## src/rtl/datapath_sequencer.sv

```systemverilog
// datapath_sequencer
//   Multi-cycle control FSM for the Mini SRC datapath. It steps each instruction
//   through fetch (T0-T2), decode and execute (T3-T7). On every cycle it drives the
//   datapath register strobes, the bus-source selects, gp_register_select and alu_op.
//   It also runs the memory handshake (mem_read / mem_write / mem_ready).
//   The block holds no datapath state: outputs are decoded from the state register
//   plus the IR fields. mem_ready is used only to finish a wait state (mdr_in and
//   state advance).
// Ports
//   clock, clear         : rising-edge clock, asynchronous active-low reset
//   run                  : start/continue fetching instructions
//   ir                   : IR contents {op[31:27], ra[26:23], rb[22:19], rc[18:15], ...}
//   mem_ready            : memory finishes the pending access this cycle
//   con_ff               : branch condition, sampled in T5 of br
//   pc_*, mar_in, mdr_*, ir_in, y_in, z_in, zlo_out, c_out, gp_out, gp_in : strobes
//   gp_register_select   : GP register index for gp_out / gp_in
//   alu_op               : 0 ADD, 1 SUB, 2 AND, 3 OR (0 whenever z_in is 0)
//   mem_read, mem_write  : memory requests, held until mem_ready
//   halted, fault        : sticky status; the only way out is clear
//   instr_count          : retired instructions, wraps
module datapath_sequencer #(
    parameter int WAIT_LIMIT = 16,
    parameter int CNT_W      = 16
) (
    input  logic             clock,
    input  logic             clear,
    input  logic             run,
    input  logic [31:0]      ir,
    input  logic             mem_ready,
    input  logic             con_ff,
    output logic             pc_out,
    output logic             pc_in,
    output logic             pc_inc,
    output logic             mar_in,
    output logic             mdr_in,
    output logic             mdr_out,
    output logic             ir_in,
    output logic             y_in,
    output logic             z_in,
    output logic             zlo_out,
    output logic             c_out,
    output logic             gp_out,
    output logic             gp_in,
    output logic [3:0]       gp_register_select,
    output logic [3:0]       alu_op,
    output logic             mem_read,
    output logic             mem_write,
    output logic             halted,
    output logic             fault,
    output logic [CNT_W-1:0] instr_count
);

    localparam int WC_W = $clog2(WAIT_LIMIT + 1);

    typedef enum logic [3:0] {
        S_IDLE, S_T0, S_T1, S_T2, S_T3, S_T4, S_T5, S_T6, S_T7, S_HALT, S_FAULT
    } state_t;

    state_t          state, state_next;
    logic [WC_W-1:0] wait_cnt;
    logic            in_wait;
    logic            retire;

    // IR field decode
    logic [4:0] op;
    logic [3:0] ra, rb, rc;
    logic       is_alu, is_addi, is_ld, is_st, is_br, is_halt, is_mem;
    logic       unused_ir;

    assign op        = ir[31:27];
    assign ra        = ir[26:23];
    assign rb        = ir[22:19];
    assign rc        = ir[18:15];
    assign unused_ir = ^ir[14:0];    // immediate goes to the datapath, not the sequencer
    assign is_alu    = (op <= 5'h03);
    assign is_addi   = (op == 5'h04);
    assign is_ld     = (op == 5'h05);
    assign is_st     = (op == 5'h06);
    assign is_br     = (op == 5'h07);
    assign is_halt   = (op == 5'h1F);
    assign is_mem    = is_ld | is_st;

    always_comb begin
        state_next         = state;
        in_wait            = 1'b0;
        retire             = 1'b0;
        pc_out             = 1'b0;
        pc_in              = 1'b0;
        pc_inc             = 1'b0;
        mar_in             = 1'b0;
        mdr_in             = 1'b0;
        mdr_out            = 1'b0;
        ir_in              = 1'b0;
        y_in               = 1'b0;
        z_in               = 1'b0;
        zlo_out            = 1'b0;
        c_out              = 1'b0;
        gp_out             = 1'b0;
        gp_in              = 1'b0;
        gp_register_select = 4'd0;
        alu_op             = 4'd0;
        mem_read           = 1'b0;
        mem_write          = 1'b0;
        halted             = 1'b0;
        fault              = 1'b0;

        case (state)
            S_IDLE: if (run) state_next = S_T0;
            S_T0: begin
                pc_out     = 1'b1;
                mar_in     = 1'b1;
                pc_inc     = 1'b1;
                state_next = S_T1;
            end
            S_T1: begin
                in_wait  = 1'b1;
                mem_read = 1'b1;
                if (mem_ready) begin
                    mdr_in     = 1'b1;
                    state_next = S_T2;
                end
            end
            S_T2: begin
                mdr_out    = 1'b1;
                ir_in      = 1'b1;
                state_next = S_T3;
            end
            S_T3: begin
                if (is_alu || is_addi || is_mem) begin
                    gp_out             = 1'b1;
                    gp_register_select = rb;
                    y_in               = 1'b1;
                    state_next         = S_T4;
                end else if (is_br) begin
                    pc_out     = 1'b1;
                    y_in       = 1'b1;
                    state_next = S_T4;
                end else begin
                    retire = 1'b1;    // nop, unknown and halt all finish here
                end
            end
            S_T4: begin
                z_in = 1'b1;
                if (is_alu) begin
                    gp_out             = 1'b1;
                    gp_register_select = rc;
                    alu_op             = {2'b00, op[1:0]};
                end else begin
                    c_out = 1'b1;    // addi / ld / st / br all add C
                end
                state_next = S_T5;
            end
            S_T5: begin
                zlo_out = 1'b1;
                if (is_mem) begin
                    mar_in     = 1'b1;
                    state_next = S_T6;
                end else if (is_br) begin
                    pc_in  = con_ff;
                    retire = 1'b1;
                end else begin
                    gp_in              = 1'b1;
                    gp_register_select = ra;
                    retire             = 1'b1;
                end
            end
            S_T6: begin
                if (is_ld) begin
                    in_wait  = 1'b1;
                    mem_read = 1'b1;
                    if (mem_ready) begin
                        mdr_in     = 1'b1;
                        state_next = S_T7;
                    end
                end else begin
                    gp_out             = 1'b1;
                    gp_register_select = ra;
                    mdr_in             = 1'b1;
                    state_next         = S_T7;
                end
            end
            S_T7: begin
                if (is_ld) begin
                    mdr_out            = 1'b1;
                    gp_in              = 1'b1;
                    gp_register_select = ra;
                    retire             = 1'b1;
                end else begin
                    in_wait   = 1'b1;
                    mem_write = 1'b1;
                    retire    = mem_ready;
                end
            end
            S_HALT:  halted = 1'b1;
            S_FAULT: fault  = 1'b1;
            default: state_next = S_IDLE;
        endcase

        if (retire)
            state_next = is_halt ? S_HALT : (run ? S_T0 : S_IDLE);

        // The last permitted wait cycle without mem_ready is the one that faults.
        if (in_wait && !mem_ready && (wait_cnt == WC_W'(WAIT_LIMIT - 1)))
            state_next = S_FAULT;
    end

    always_ff @(posedge clock or negedge clear) begin
        if (!clear) begin
            state       <= S_IDLE;
            wait_cnt    <= '0;
            instr_count <= '0;
        end else begin
            state <= state_next;
            // No two wait states are adjacent, so clearing outside them covers every entry.
            if (!in_wait)
                wait_cnt <= '0;
            else if (!mem_ready)
                wait_cnt <= wait_cnt + WC_W'(1);
            if (retire)
                instr_count <= instr_count + CNT_W'(1);
        end
    end

endmodule

```

## config.mk

```make
export PLATFORM = ihp-sg13g2
export DESIGN_NAME = datapath_sequencer
export DESIGN_NICKNAME = d
export VERILOG_FILES = /design/src/rtl/datapath_sequencer.sv
export SDC_FILE = /design/constraint.sdc
export NUM_CORES = 1
export LEC_CHECK = 0
export ABC_AREA = 1
export BUFFER_PORTS_ARGS = -buffer_cell sg13g2_buf_2
export CORE_MARGIN = 20
export CORE_UTILIZATION = 49
export DETAILED_ROUTE_END_ITERATION = 12
export PLACE_DENSITY = 0.85
export SLEW_MARGIN = 5
export SYNTH_ARGS = -nofsm -noshare
export SYNTH_HDL_FRONTEND = slang
export SYNTH_SLANG_ARGS = --single-unit
```

## constraint.sdc

```tcl
create_clock -name clock -period 1.6 [get_ports clock]
set_clock_uncertainty 0.1 [all_clocks]
set_input_delay 0.16 -clock clock [delete_from_list [all_inputs] [get_ports clock]]
set_output_delay 0.16 -clock clock [all_outputs]
set_load 0.005 [all_outputs]
```

# After elaboration in Yosys (flattened, before gate mapping)
# Cells that the tools add are included.
[word_totals]
out_inout_bits = 41
reg_bits = 25
[classes]
reduce_logical = 8
mux = 60
n_eq_ne = 23
order_cmp = 1
bitwise = 1
add_sub_neg = 2
[op_table]
columns = ["cell", "n"]
rows = [
  ["$mux W4", 16],
  ["$pmux W4 S9", 1],
  ["$mux W1", 29],
  ["$eq A5 B3 Y1 const B", 4],
  ["$pmux W4 S5", 1],
  ["$add A16 B1 Y16 const B", 1],
  ["$eq A4 B3 Y1 const B", 4],
  ["$eq A4 B4 Y1 const B", 3],
  ["$ne A4 B4 Y1 const B", 3],
  ["$pmux W1 S2", 6],
  ["$mux W5", 2],
  ["$ne A5 B5 Y1 const B", 2],
  ["$pmux W1 S3", 3],
  ["$eq A4 B2 Y1 const B", 2],
  ["$reduce_and A6 Y1", 1],
  ["$add A5 B1 Y5 const B", 1],
  ["$eq A5 B4 Y1 const B", 1],
  ["$eq A5 B5 Y1 const B", 1],
  ["$le A5 B2 Y1 const B", 1],
  ["$eq A4 B1 Y1 const B", 1],
  ["$logic_not A4 Y1", 1],
  ["$mux W2", 2],
  ["$ne A3 B1 Y1 const B", 1],
  ["$reduce_or A3 Y1", 1],
  ["5 further kinds", 7],
]

# Depth between registers and ports, before layout
# Gate-level depths: netlist of the first run.
[depth]
depth_word = 7
ltp_mapped = 13
ltp_nobuf = 12

# Worst setup path before layout of the first run
# Ideal clock, no wire load.
[synth_timing]
kind = "register -> register"
startpoint = "register state[0]"
endpoint = "register instr_count[11]"
synth_period_minus_slack_ns = 1.284
path_slack_ns = 0.316
stages_incl_launch_ff = 12
setup_time_ns = 0.123
t_required_ns = 1.377
t_arrival_ns = 1.061
path_cell_list = "dfrbpq_1 > nor2_1 > inv_1 > nor3_2 > nor2b_2 > nor2_1 > nand2_2 > buf_8 > nand2_2 > nor2_2 > nand3_1 > xnor2_1"
[synth_via]
elab_chain_cells = 2
elab_cells_between_ends = 4
[synth_rtl]
columns = ["element", "line_no", "source"]
rows = [
  ["from (decl)", "59", "state_t state, state_next;"],
  ["from (signal assigned)", "213", "state <= state_next;"],
  ["$eq A4 B4 Y1 or $eq A4 B3 Y1 (tied branches)", "107", "case (state)"],
  ["$pmux W1 S3 *", "107", ""],
  ["to (signal assigned)", "220", "instr_count <= instr_count + CNT_W'(1);"],
  ["to (decl)", "50", "output logic [CNT_W-1:0] instr_count"],
]
# Mark *: on every way between the ends. The rest lies on a longest branch, timed or not.
# A chain may end at the register's enable or synchronous reset.

# Worst setup path in the final report of the first run
[layout_timing]
startpoint = "register state[3]"
endpoint = "output port gp_register_select[0]"
[layout_via]
elab_chain_cells = 2
elab_cells_between_ends = 6
[layout_rtl]
columns = ["element", "line_no", "source"]
rows = [
  ["$eq A4 B4 Y1 or $eq A4 B3 Y1 (tied branches)", "107", ""],
  ["$pmux W4 S5 *", "107", ""],
  ["to (decl)", "44", "output logic [3:0] gp_register_select,"],
]
# Marked as above.

==> flow_metrics.py, run 1 <==
metrics = {
    "critical_path": {
        "arrival_ns": 1.26,
        "start_kind": "flop",
        "reg2reg_depth": 11,
        "worstSetupEndpointType": "output pin",
        "cpPeakStageDelay_ns": 0.21,
        "path_cells": "inv_2 -> nand2_2 -> nor3_2 -> buf_2 -> nand3b_1 -> nand3_1 -> buf_4 -> nand2_1 -> nand3_1 -> buf_2",
        "crit_type": "reg2out",
        "cpMaxStageDelayCell": "dfrbpq_1",
        "regToRegStartpoint": "state[0]$_DFFE_PN0P_",
        "cp_max_fo": 6,
        "worstPathRequired_ns": 1.34,
        "r2r_slack_ns": 0.16,
        "rr_endpoint": "instr_count[6]$_DFFE_PN0P_",
    },
    "yosys": {
        "ys_ff_latch": 25,
        "yosys-top-cells-area": "dfrbpq_1 42%, nand2_1 11%, nand3_1 6.5%",
        "yosysSeqAreaShare_pct": 41.9,
        "synth_flop_cell": "dfrbpq_1",
        "syn_avg_cell_area_um2": 13.2,
        "syn_inst": 222,
        "synth_top_area_share_pct": 41.9,
        "yosysWarnings": 1,
        "synth.distinct_cells": 28,
        "yosys.area.top_type": "dfrbpq_1",
        "synth_area_um2": 2920,
    },
    "global_routing": {
        "first_global_vias": 1540,
        "grt.overflow.total": 0,
        "grt_max_degree": 9,
        "antenna_found_initial": 0,
        "grt.total_usage_pct": 6.32,
        "grt_pass1_wl_mm": 9.71,
    },
    "layout": {
        "design_area_um2": 3740,
        "area_growth_syn_to_layout_pct": 28.1,
        "nets": 345,
        "nFillCells": 280,
        "layout-drive-gt1-share_pct": 31.4,
        "stdcell_count": 309,
        "diodes": 0,
    },
    "clock_network": {
        "cts_sinks": 25,
        "clock_latency_ns": 0.20,
        "h-tree-depth": 2,
        "cts_buffers": 5,
        "cts_tree": "built",
        "clk_pin_slew_ns": 0.04,
        "root_buffer": "buf_4",
        "cts_buffer_depth": 2,
    },
    "place": {
        "placed_area_um2": 3520,
        "place_ws_ns": 0.114,
        "placed_cells": 292,
        "gp_congestion": 0.492,
        "io_buffers": 60,
        "hpwl_mm": 5.16,
    },
    "pwr": {
        "p_leak_nw": 132,
        "ir_drop_uv": 4590,
        "powerDensity_nw_per_um2": 584,
    },
    "drt": {
        "routed_wl_mm": 6.15,
        "dr_total_vias": 1589,
        "post_drt_via_cell_ratio": 5.14,
        "first_iter_violations": 46,
        "post-route-drc-count": 0,
        "dr.pass1.iters": 4,
        "wl_per_cell_um": 19.9,
        "ant_nets": 0,
    },
    "sta": {
        "final_hold_viol_count": 0,
        "setup_slack_ns": 0.0792,
        "max_slew.worst_pin.slew_ns": 0.199,
        "setup_tns_ns": 0,
        "slew_headroom_pct": 92.1,
        "fmax_ghz": 0.658,
        "period_needed_ns": 1.52,
        "finalSetupViolCount": 0,
        "period_share_pct": 95.1,
        "hold_slack_ns": 0.0951,
        "drv_slew": 0,
        "drv_fanout": 0,
    },
    "die": {
        "core-area_um2": 5520,
        "tapCellCount": 0,
        "ios": 78,
        "fp-row-count": 19,
        "die_area_um2": 13700,
        "initial_core_util_pct": 53.0,
        "die_y_um": 117,
        "die_w_um": 117,
    },
    "min_path": {
        "hp-class": "in2async",
    },
    "job": {
        "cap_violations": 0,
    },
    "outcome": {
        "status": "completed",
    },
}
registers in the layout, indices dropped and copies added (netlist names):
register and cells:
wait_cnt 5, instr_count 16, state 4
how the worst max path moves through the flow:
stage	from	to	slack [ns]	depth (start not counted)
floorplan	state[0]$_DFFE_PN0P_	instr_count[11]$_DFFE_PN0P_	0.32	11
CTS	state[1]$_DFFE_PN0P_	gp_register_select[0]	0.03	9
detailed placement	ir[30]	instr_count[12]$_DFFE_PN0P_	0.11	12
finish	state[3]$_DFFE_PN0P_	gp_register_select[0]	0.08	10
global route	state[3]$_DFFE_PN0P_	gp_register_select[1]	-0.03	10
global placement	ir[30]	instr_count[15]$_DFFE_PN0P_	0.14	12
cell usage after synthesis, types with 2 or more instances:
library cell,instances
nand2_2,7
buf_1,3
xor2_1,2
inv_2,3
nor2_1,15
nor2b_1,6
xnor2_1,9
nor4_1,2
nand3b_1,2
nor3_2,2
nand2_1,45
nor2b_2,2
nor3_1,12
dfrbpq_1,25
a21oi_1,9
o21ai_1,11
nand3_1,21
inv_1,33
nor2_2,3
nand2b_1,2
metrics by stage:
stage | util, % | power (mW)
floorplan | - | 1.55
global placement | 63.9 | 1.84
detailed placement | 63.9 | 1.87
CTS | 65.6 | 2.12
global route | 67.9 | 2.33
finish | 67.9 | 2.19
kinds of logic after synthesis:
| family | share of synthesized area (%) |
|---|---|
| AND/OR/NAND/NOR | 37.0 |
| flip-flops | 41.9 |
| buffers and inverters | 8.81 |
| XOR/XNOR | 5.46 |
| AO/OA/AOI/OAI | 6.58 |
| other | 0.248 |
power breakdown:
| part | internal [mW] | switching [mW] |
|---|---|---|
| registers | 1.01 | 0.0725 |
| clock network | 0.121 | 0.126 |
| logic | 0.382 | 0.481 |
| total | 1.51 | 0.679 |
worst max-delay path, delay by kind of cell (launching register included):
family                 cells  cell delay [ns]
DFF                        1             0.21
buffers and inverters      4             0.38
and+or+nand+nor            6             0.47
per-layer routing:
layer / share of wire (%) / track usage (%) / up-vias / wire, um
Metal5: 0 / 0 / - / 0
Metal4: 1.2 / 0 / 0 / 74
Metal3: 37 / 8.59 / 25 / 2250
Metal2: 62 / 17.9 / 672 / 3830
Metal1: - / - / 892 / -
cells in the final DEF, fill, tap and decap left out, drive strengths merged:
cell,count
nand4,1
o21ai,11
nor3,14
nor4,3
nor2b,8
nor2,18
tielo,2
a22oi,1
dfrbpq,25
and3,1
nand2,52
xnor2,9
xor2,2
nand3b,2
buf,87
nand3,21
inv,40
a21oi,9
nand2b,3
final cells by class:
type                            count  area, um^2  area share [%]
Clock buffer                        5        72.6            1.94
Clock inverter                      3        16.3           0.436
Inverter                           37         212            5.67
Multi-Input combinational cell    155        1470            39.2
Sequential cell                    25        1230            32.8
Tie cell                            2        14.5           0.388
Timing Repair Buffer               82         733            19.6
repair_timing:
action	CTS	global route
pin swaps	0	4
hold buffers	0	0
setup buffers	0	9
gates cloned	0	0
gates resized for setup	1	8
endpoints found under the setup margin	3	12
No activity file was read; power rests on OpenSTA's default activity.
==> inputs of run 2 (changes only) <==
Settings changed: CORE_MARGIN 20 to 17.
==> flow_metrics.py, run 2 (synthesis results as in run 1) <==
metrics = {
    "drt": {
        "wirelength_metal2_mm": 3.38,
        "post-route-drc-count": 0,
        "dr_total_vias": 1509,
        "routed_wl_mm": 5.53,
        "wl_per_cell_um": 18.5,
        "first_iter_violations": 74,
        "ant_nets": 0,
        "dr.pass1.iters": 4,
        "post_drt_via_cell_ratio": 5.05,
        "wl_metal4_um": 41,
        "route.metal3.wl_mm": 2.11,
    },
    "die": {
        "initial_core_util_pct": 53.0,
        "die_w_um": 111,
        "ios": 78,
        "tapCellCount": 0,
        "die_area_um2": 12400,
        "core-area_um2": 5520,
        "die_y_um": 111,
        "fp-row-count": 19,
    },
    "critical_path": {
        "arrival_ns": 1.21,
        "worstPathRequired_ns": 1.34,
        "regToRegStartpoint": "state[3]$_DFFE_PN0P_",
        "cpMaxStageDelayCell": "dfrbpq_1",
        "worstSetupEndpointType": "output pin",
        "worst-path-buf-inv": 3,
        "reg2reg_depth": 13,
        "crit_start": "state[3]$_DFFE_PN0P_",
        "cpPeakStageDelay_ns": 0.23,
        "start_kind": "flop",
        "cp.depth": 9,
        "path_cells": "inv_4 -> nand2_2 -> nor3_2 -> buf_2 -> nand3b_1 -> nand3_1 -> nand2_1 -> nand3_1 -> buf_2",
        "r2r_slack_ns": 0.17,
        "cp_max_fo": 6,
        "crit_type": "reg2out",
        "cp_top_family": "simple AND/OR/NAND/NOR gates",
    },
    "sta": {
        "period_share_pct": 92.1,
        "max_slew.worst_pin.slew_ns": 0.208,
        "drv_slew": 0,
        "fmax_ghz": 0.679,
        "rsz0062_at_grt": "false",
        "slew_headroom_pct": 91.7,
        "drv_fanout": 0,
        "setup_tns_ns": 0,
        "final_hold_viol_count": 0,
        "period_needed_ns": 1.47,
        "finalSetupViolCount": 0,
    },
    "global_routing": {
        "grt_pass1_wl_mm": 8.86,
        "grt_max_degree": 9,
        "grt.overflow.total": 0,
        "antenna_found_initial": 0,
        "first_global_vias": 1515,
        "grt.total_usage_pct": 6.32,
    },
    "place": {
        "gp_congestion": 0.486,
        "hpwl_mm": 4.76,
        "placed_cells": 291,
        "placed_area_um2": 3520,
        "io_buffers": 60,
    },
    "clock_network": {
        "root_buffer": "buf_4",
        "h-tree-depth": 2,
        "ctsHoldBuffers": 0,
        "clock_latency_ns": 0.19,
        "clk_pin_slew_ns": 0.05,
        "cts_buffer_depth": 2,
        "cts_sinks": 25,
        "cts_buffers": 5,
        "cts_tree": "built",
    },
    "layout": {
        "postLayoutCoreUtil_pct": 65.9,
        "stdcell_count": 299,
        "design_area_um2": 3630,
        "top_register": "instr_count",
        "area_growth_syn_to_layout_pct": 24.3,
        "top_regs": "instr_count (16), wait_cnt (5), state (4)",
        "seqCellArea_um2": 1230,
        "nets": 335,
        "multi_input_area_um2": 1450,
        "largest_reg_flops": 16,
        "layout_common_cells": "63 x buf_2, 45 x nand2_1, 36 x inv_1",
        "final_common_cell": "buf_2",
        "nFillCells": 306,
        "layout-drive-gt1-share_pct": 31.1,
        "diodes": 0,
    },
    "pwr": {
        "ir_drop_uv": 5420,
        "p_leak_nw": 134,
        "total_power_mw": 2.11,
        "powerDensity_nw_per_um2": 580,
    },
    "job": {
        "cap_violations": 0,
    },
    "outcome": {
        "status": "completed",
    },
    "min_path": {
        "hp-class": "in2async",
    },
}
## run 2: changes by cell type in the layout (fill, tap and decap cells not counted)
cell      change
buf_8         -1
dfrbpq_2      +2
inv_2         -1
nor3_1        +2
dfrbpq_1      -2
nor2_2        -2
buf_4         -1
nor2_1        +2
inv_4         +1
buf_1         -8
nor3_2        -2
## run 2: worst paths after layout
kind / to
worst max-delay path: gp_register_select[3]
worst min-delay path: state[3]$_DFFE_PN0P_
worst max register to register: state[0]$_DFFE_PN0P_
worst min register to register: instr_count[6]$_DFFE_PN0P_
max in group asynchronous: wait_cnt[0]$_DFFE_PN0P_
min in group clock: wait_cnt[0]$_DFFE_PN0P_
## run 2: what timing repair did
item                                    CTS  global route
pin swaps                                 0             1
resized for setup                         1             8
endpoints found under the setup margin    4            14
setup buffers                             0             0
## run 2: layout make-up
cell class / instances / area share, %
flip-flops and latches: 25 / 33.8
clock buffers: 5 / 2.00
tie cells: 2 / 0.399
inverters: 37 / 5.94
repair buffers: 72 / 17.5
clock inverters: 3 / 0.449
multi-input cells: 155 / 39.8
## run 2: power by group
group          switching [mW]  total [mW]  internal (mW)
Sequential             0.0819        1.09           1.01
Clock                   0.126       0.247          0.121
Combinational           0.435       0.768          0.333
Total                   0.643        2.11           1.46
## run 2: routing by layer
layer / up-vias / share of wire [%] / track usage [%]
Metal5: - / 0 / 0
Metal1: 873 / - / -
Metal4: 0 / 0.74 / 0
Metal3: 11 / 38 / 9.44
Metal2: 625 / 61 / 16.7
## run 2: through the flow
stage | setup slack (ns) | hold slack, ns
final | 0.127 | 0.0591
after CTS | 0.0678 | 0.0558
after global routing | 0.0177 | 0.0510
after detailed placement | 0.101 | 0.185
after floorplan | 0.316 | 0.157
after global placement | 0.139 | 0.181
==> inputs of run 3 (changes only) <==
Settings changed: CORE_MARGIN 17 to unset, PLACE_DENSITY 0.85 to 0.83.
==> flow_metrics.py, run 3 (synthesis results as in run 1) <==
metrics = {
    "outcome": {
        "status": "completed",
    },
    "drt": {
        "post_drt_via_cell_ratio": 5.22,
        "dr.pass1.iters": 4,
        "routed_wl_mm": 5.91,
        "first_iter_violations": 109,
        "ant_nets": 0,
        "dr_total_vias": 1597,
        "post-route-drc-count": 0,
        "wl_per_cell_um": 19.3,
    },
    "layout": {
        "top_regs": "instr_count (16), wait_cnt (5), state (4)",
        "final_common_cell": "buf_2",
        "postLayoutCoreUtil_pct": 63.4,
        "diodes": 0,
        "top_register": "instr_count",
        "nets": 342,
        "area_growth_syn_to_layout_pct": 26.0,
        "layout_common_cells": "62 x buf_2, 45 x nand2_1, 36 x inv_1",
        "layout-drive-gt1-share_pct": 30.1,
        "nFillCells": 319,
        "largest_reg_flops": 16,
    },
    "sta": {
        "slew_headroom_pct": 90.9,
        "final_hold_viol_count": 0,
        "drv_fanout": 0,
        "period_share_pct": 93.9,
        "rsz0062_at_grt": "false",
        "period_needed_ns": 1.50,
        "max_slew.worst_pin.slew_ns": 0.228,
        "fmax_ghz": 0.666,
        "finalSetupViolCount": 0,
        "drv_slew": 0,
        "setup_tns_ns": 0,
    },
    "clock_network": {
        "cts_buffers": 5,
        "clk_pin_slew_ns": 0.04,
        "h-tree-depth": 2,
        "cts_tree": "built",
        "cts_sinks": 25,
        "ctsHoldBuffers": 0,
        "clock_latency_ns": 0.19,
        "cts_buffer_depth": 2,
        "root_buffer": "buf_4",
    },
    "critical_path": {
        "start_kind": "flop",
        "cpPeakStageDelay_ns": 0.22,
        "worstSetupEndpointType": "output pin",
        "cpMaxStageDelayCell": "dfrbpq_1",
        "crit_start": "state[3]$_DFFE_PN0P_",
        "r2r_slack_ns": 0.13,
        "arrival_ns": 1.24,
        "crit_type": "reg2out",
        "worstPathRequired_ns": 1.34,
        "cp_max_fo": 6,
        "path_cells": "inv_4 -> nand2_2 -> nor3_2 -> buf_2 -> nand3b_1 -> nand3_1 -> nand2_1 -> nand3_1 -> buf_2",
        "regToRegStartpoint": "instr_count[4]$_DFFE_PN0P_",
    },
    "min_path": {
        "hp-class": "in2async",
    },
    "place": {
        "hpwl_mm": 4.94,
        "io_buffers": 60,
        "gp_congestion": 0.472,
    },
    "die": {
        "core-area_um2": 5810,
        "fp-row-count": 20,
        "initial_core_util_pct": 50.3,
        "ios": 78,
        "die_w_um": 112,
        "die_y_um": 112,
        "tapCellCount": 0,
        "die_area_um2": 12600,
    },
    "global_routing": {
        "grt.total_usage_pct": 6.34,
        "grt_max_degree": 9,
        "first_global_vias": 1535,
        "antenna_found_initial": 0,
        "grt.overflow.total": 0,
        "grt_pass1_wl_mm": 9.07,
    },
    "job": {
        "cap_violations": 0,
    },
    "pwr": {
        "p_leak_nw": 151,
        "ir_drop_uv": 6820,
        "powerDensity_nw_per_um2": 579,
    },
}
-- run 3: cell count changes in the layout (fill, tap and decap cells not counted), sizes merged --
cell / before / now
buf: 77 / 84
-- run 3: through the flow --
stage / worst slack, ns / area, um^2 / power, mW / hold slack [ns] / instances
2_1_floorplan: 0.316 / 2930 / 1.55 / 0.157 / 223
4_1_cts: 0.0682 / 3610 / 2.10 / 0.0850 / 299
3_3_place_gp: 0.153 / 3520 / 1.84 / 0.181 / 291
5_1_grt: 0.00323 / 3680 / 2.27 / 0.0864 / 306
6_report: 0.0979 / 3680 / 2.13 / 0.0898 / 306
3_5_place_dp: 0.130 / 3520 / 1.85 / 0.187 / 291
-- run 3: final cells by class --
class                   count  area (um^2)  share of cell area (%)
repair buffers             79          686                    18.6
clock inverters             3         16.3                   0.443
clock buffers               5         72.6                    1.97
flip-flops and latches     25         1230                    33.4
tie cells                   2         14.5                   0.394
inverters                  37          216                    5.86
multi-input cells         155         1450                    39.3
-- run 3: timing repair --
action	CTS	global route
setup buffers	0	7
gates resized for setup	1	7
setup endpoints to repair	3	16
pin swaps	0	3
gates cloned	0	0
-- run 3: critical path: cells and delay by family (launching register included) --
| family | cells | cell delay, ns |
|---|---|---|
| buf+inv | 3 | 0.26 |
| simple gates | 6 | 0.57 |
| flops | 1 | 0.22 |
-- run 3: power breakdown --
| part | switching, mW | internal [mW] |
|---|---|---|
| combinational | 0.445 | 0.349 |
| clock | 0.122 | 0.121 |
| sequential | 0.0866 | 1.01 |
| total | 0.653 | 1.48 |
-- run 3: per-layer routing --
metal / wire length (um) / vias up / GRT usage, %
Metal2: 3680 / 677 / 18.4
Metal1: - / 891 / -
Metal3: 2100 / 29 / 8.27
Metal5: 0 / - / 0
Metal4: 131 / 0 / 0
-- run 3: final timing paths --
| kind | end | depth (start not counted) |
|---|---|---|
| min in group clock | wait_cnt[0]$_DFFE_PN0P_ | 3 |
| max in group asynchronous | instr_count[9]$_DFFE_PN0P_ | 2 |
| worst max register to register | instr_count[15]$_DFFE_PN0P_ | 10 |
| worst min register to register | wait_cnt[3]$_DFFE_PN0P_ | 2 |
| worst min-delay path | state[3]$_DFFE_PN0P_ | 1 |
| worst max-delay path | gp_register_select[0] | 9 |
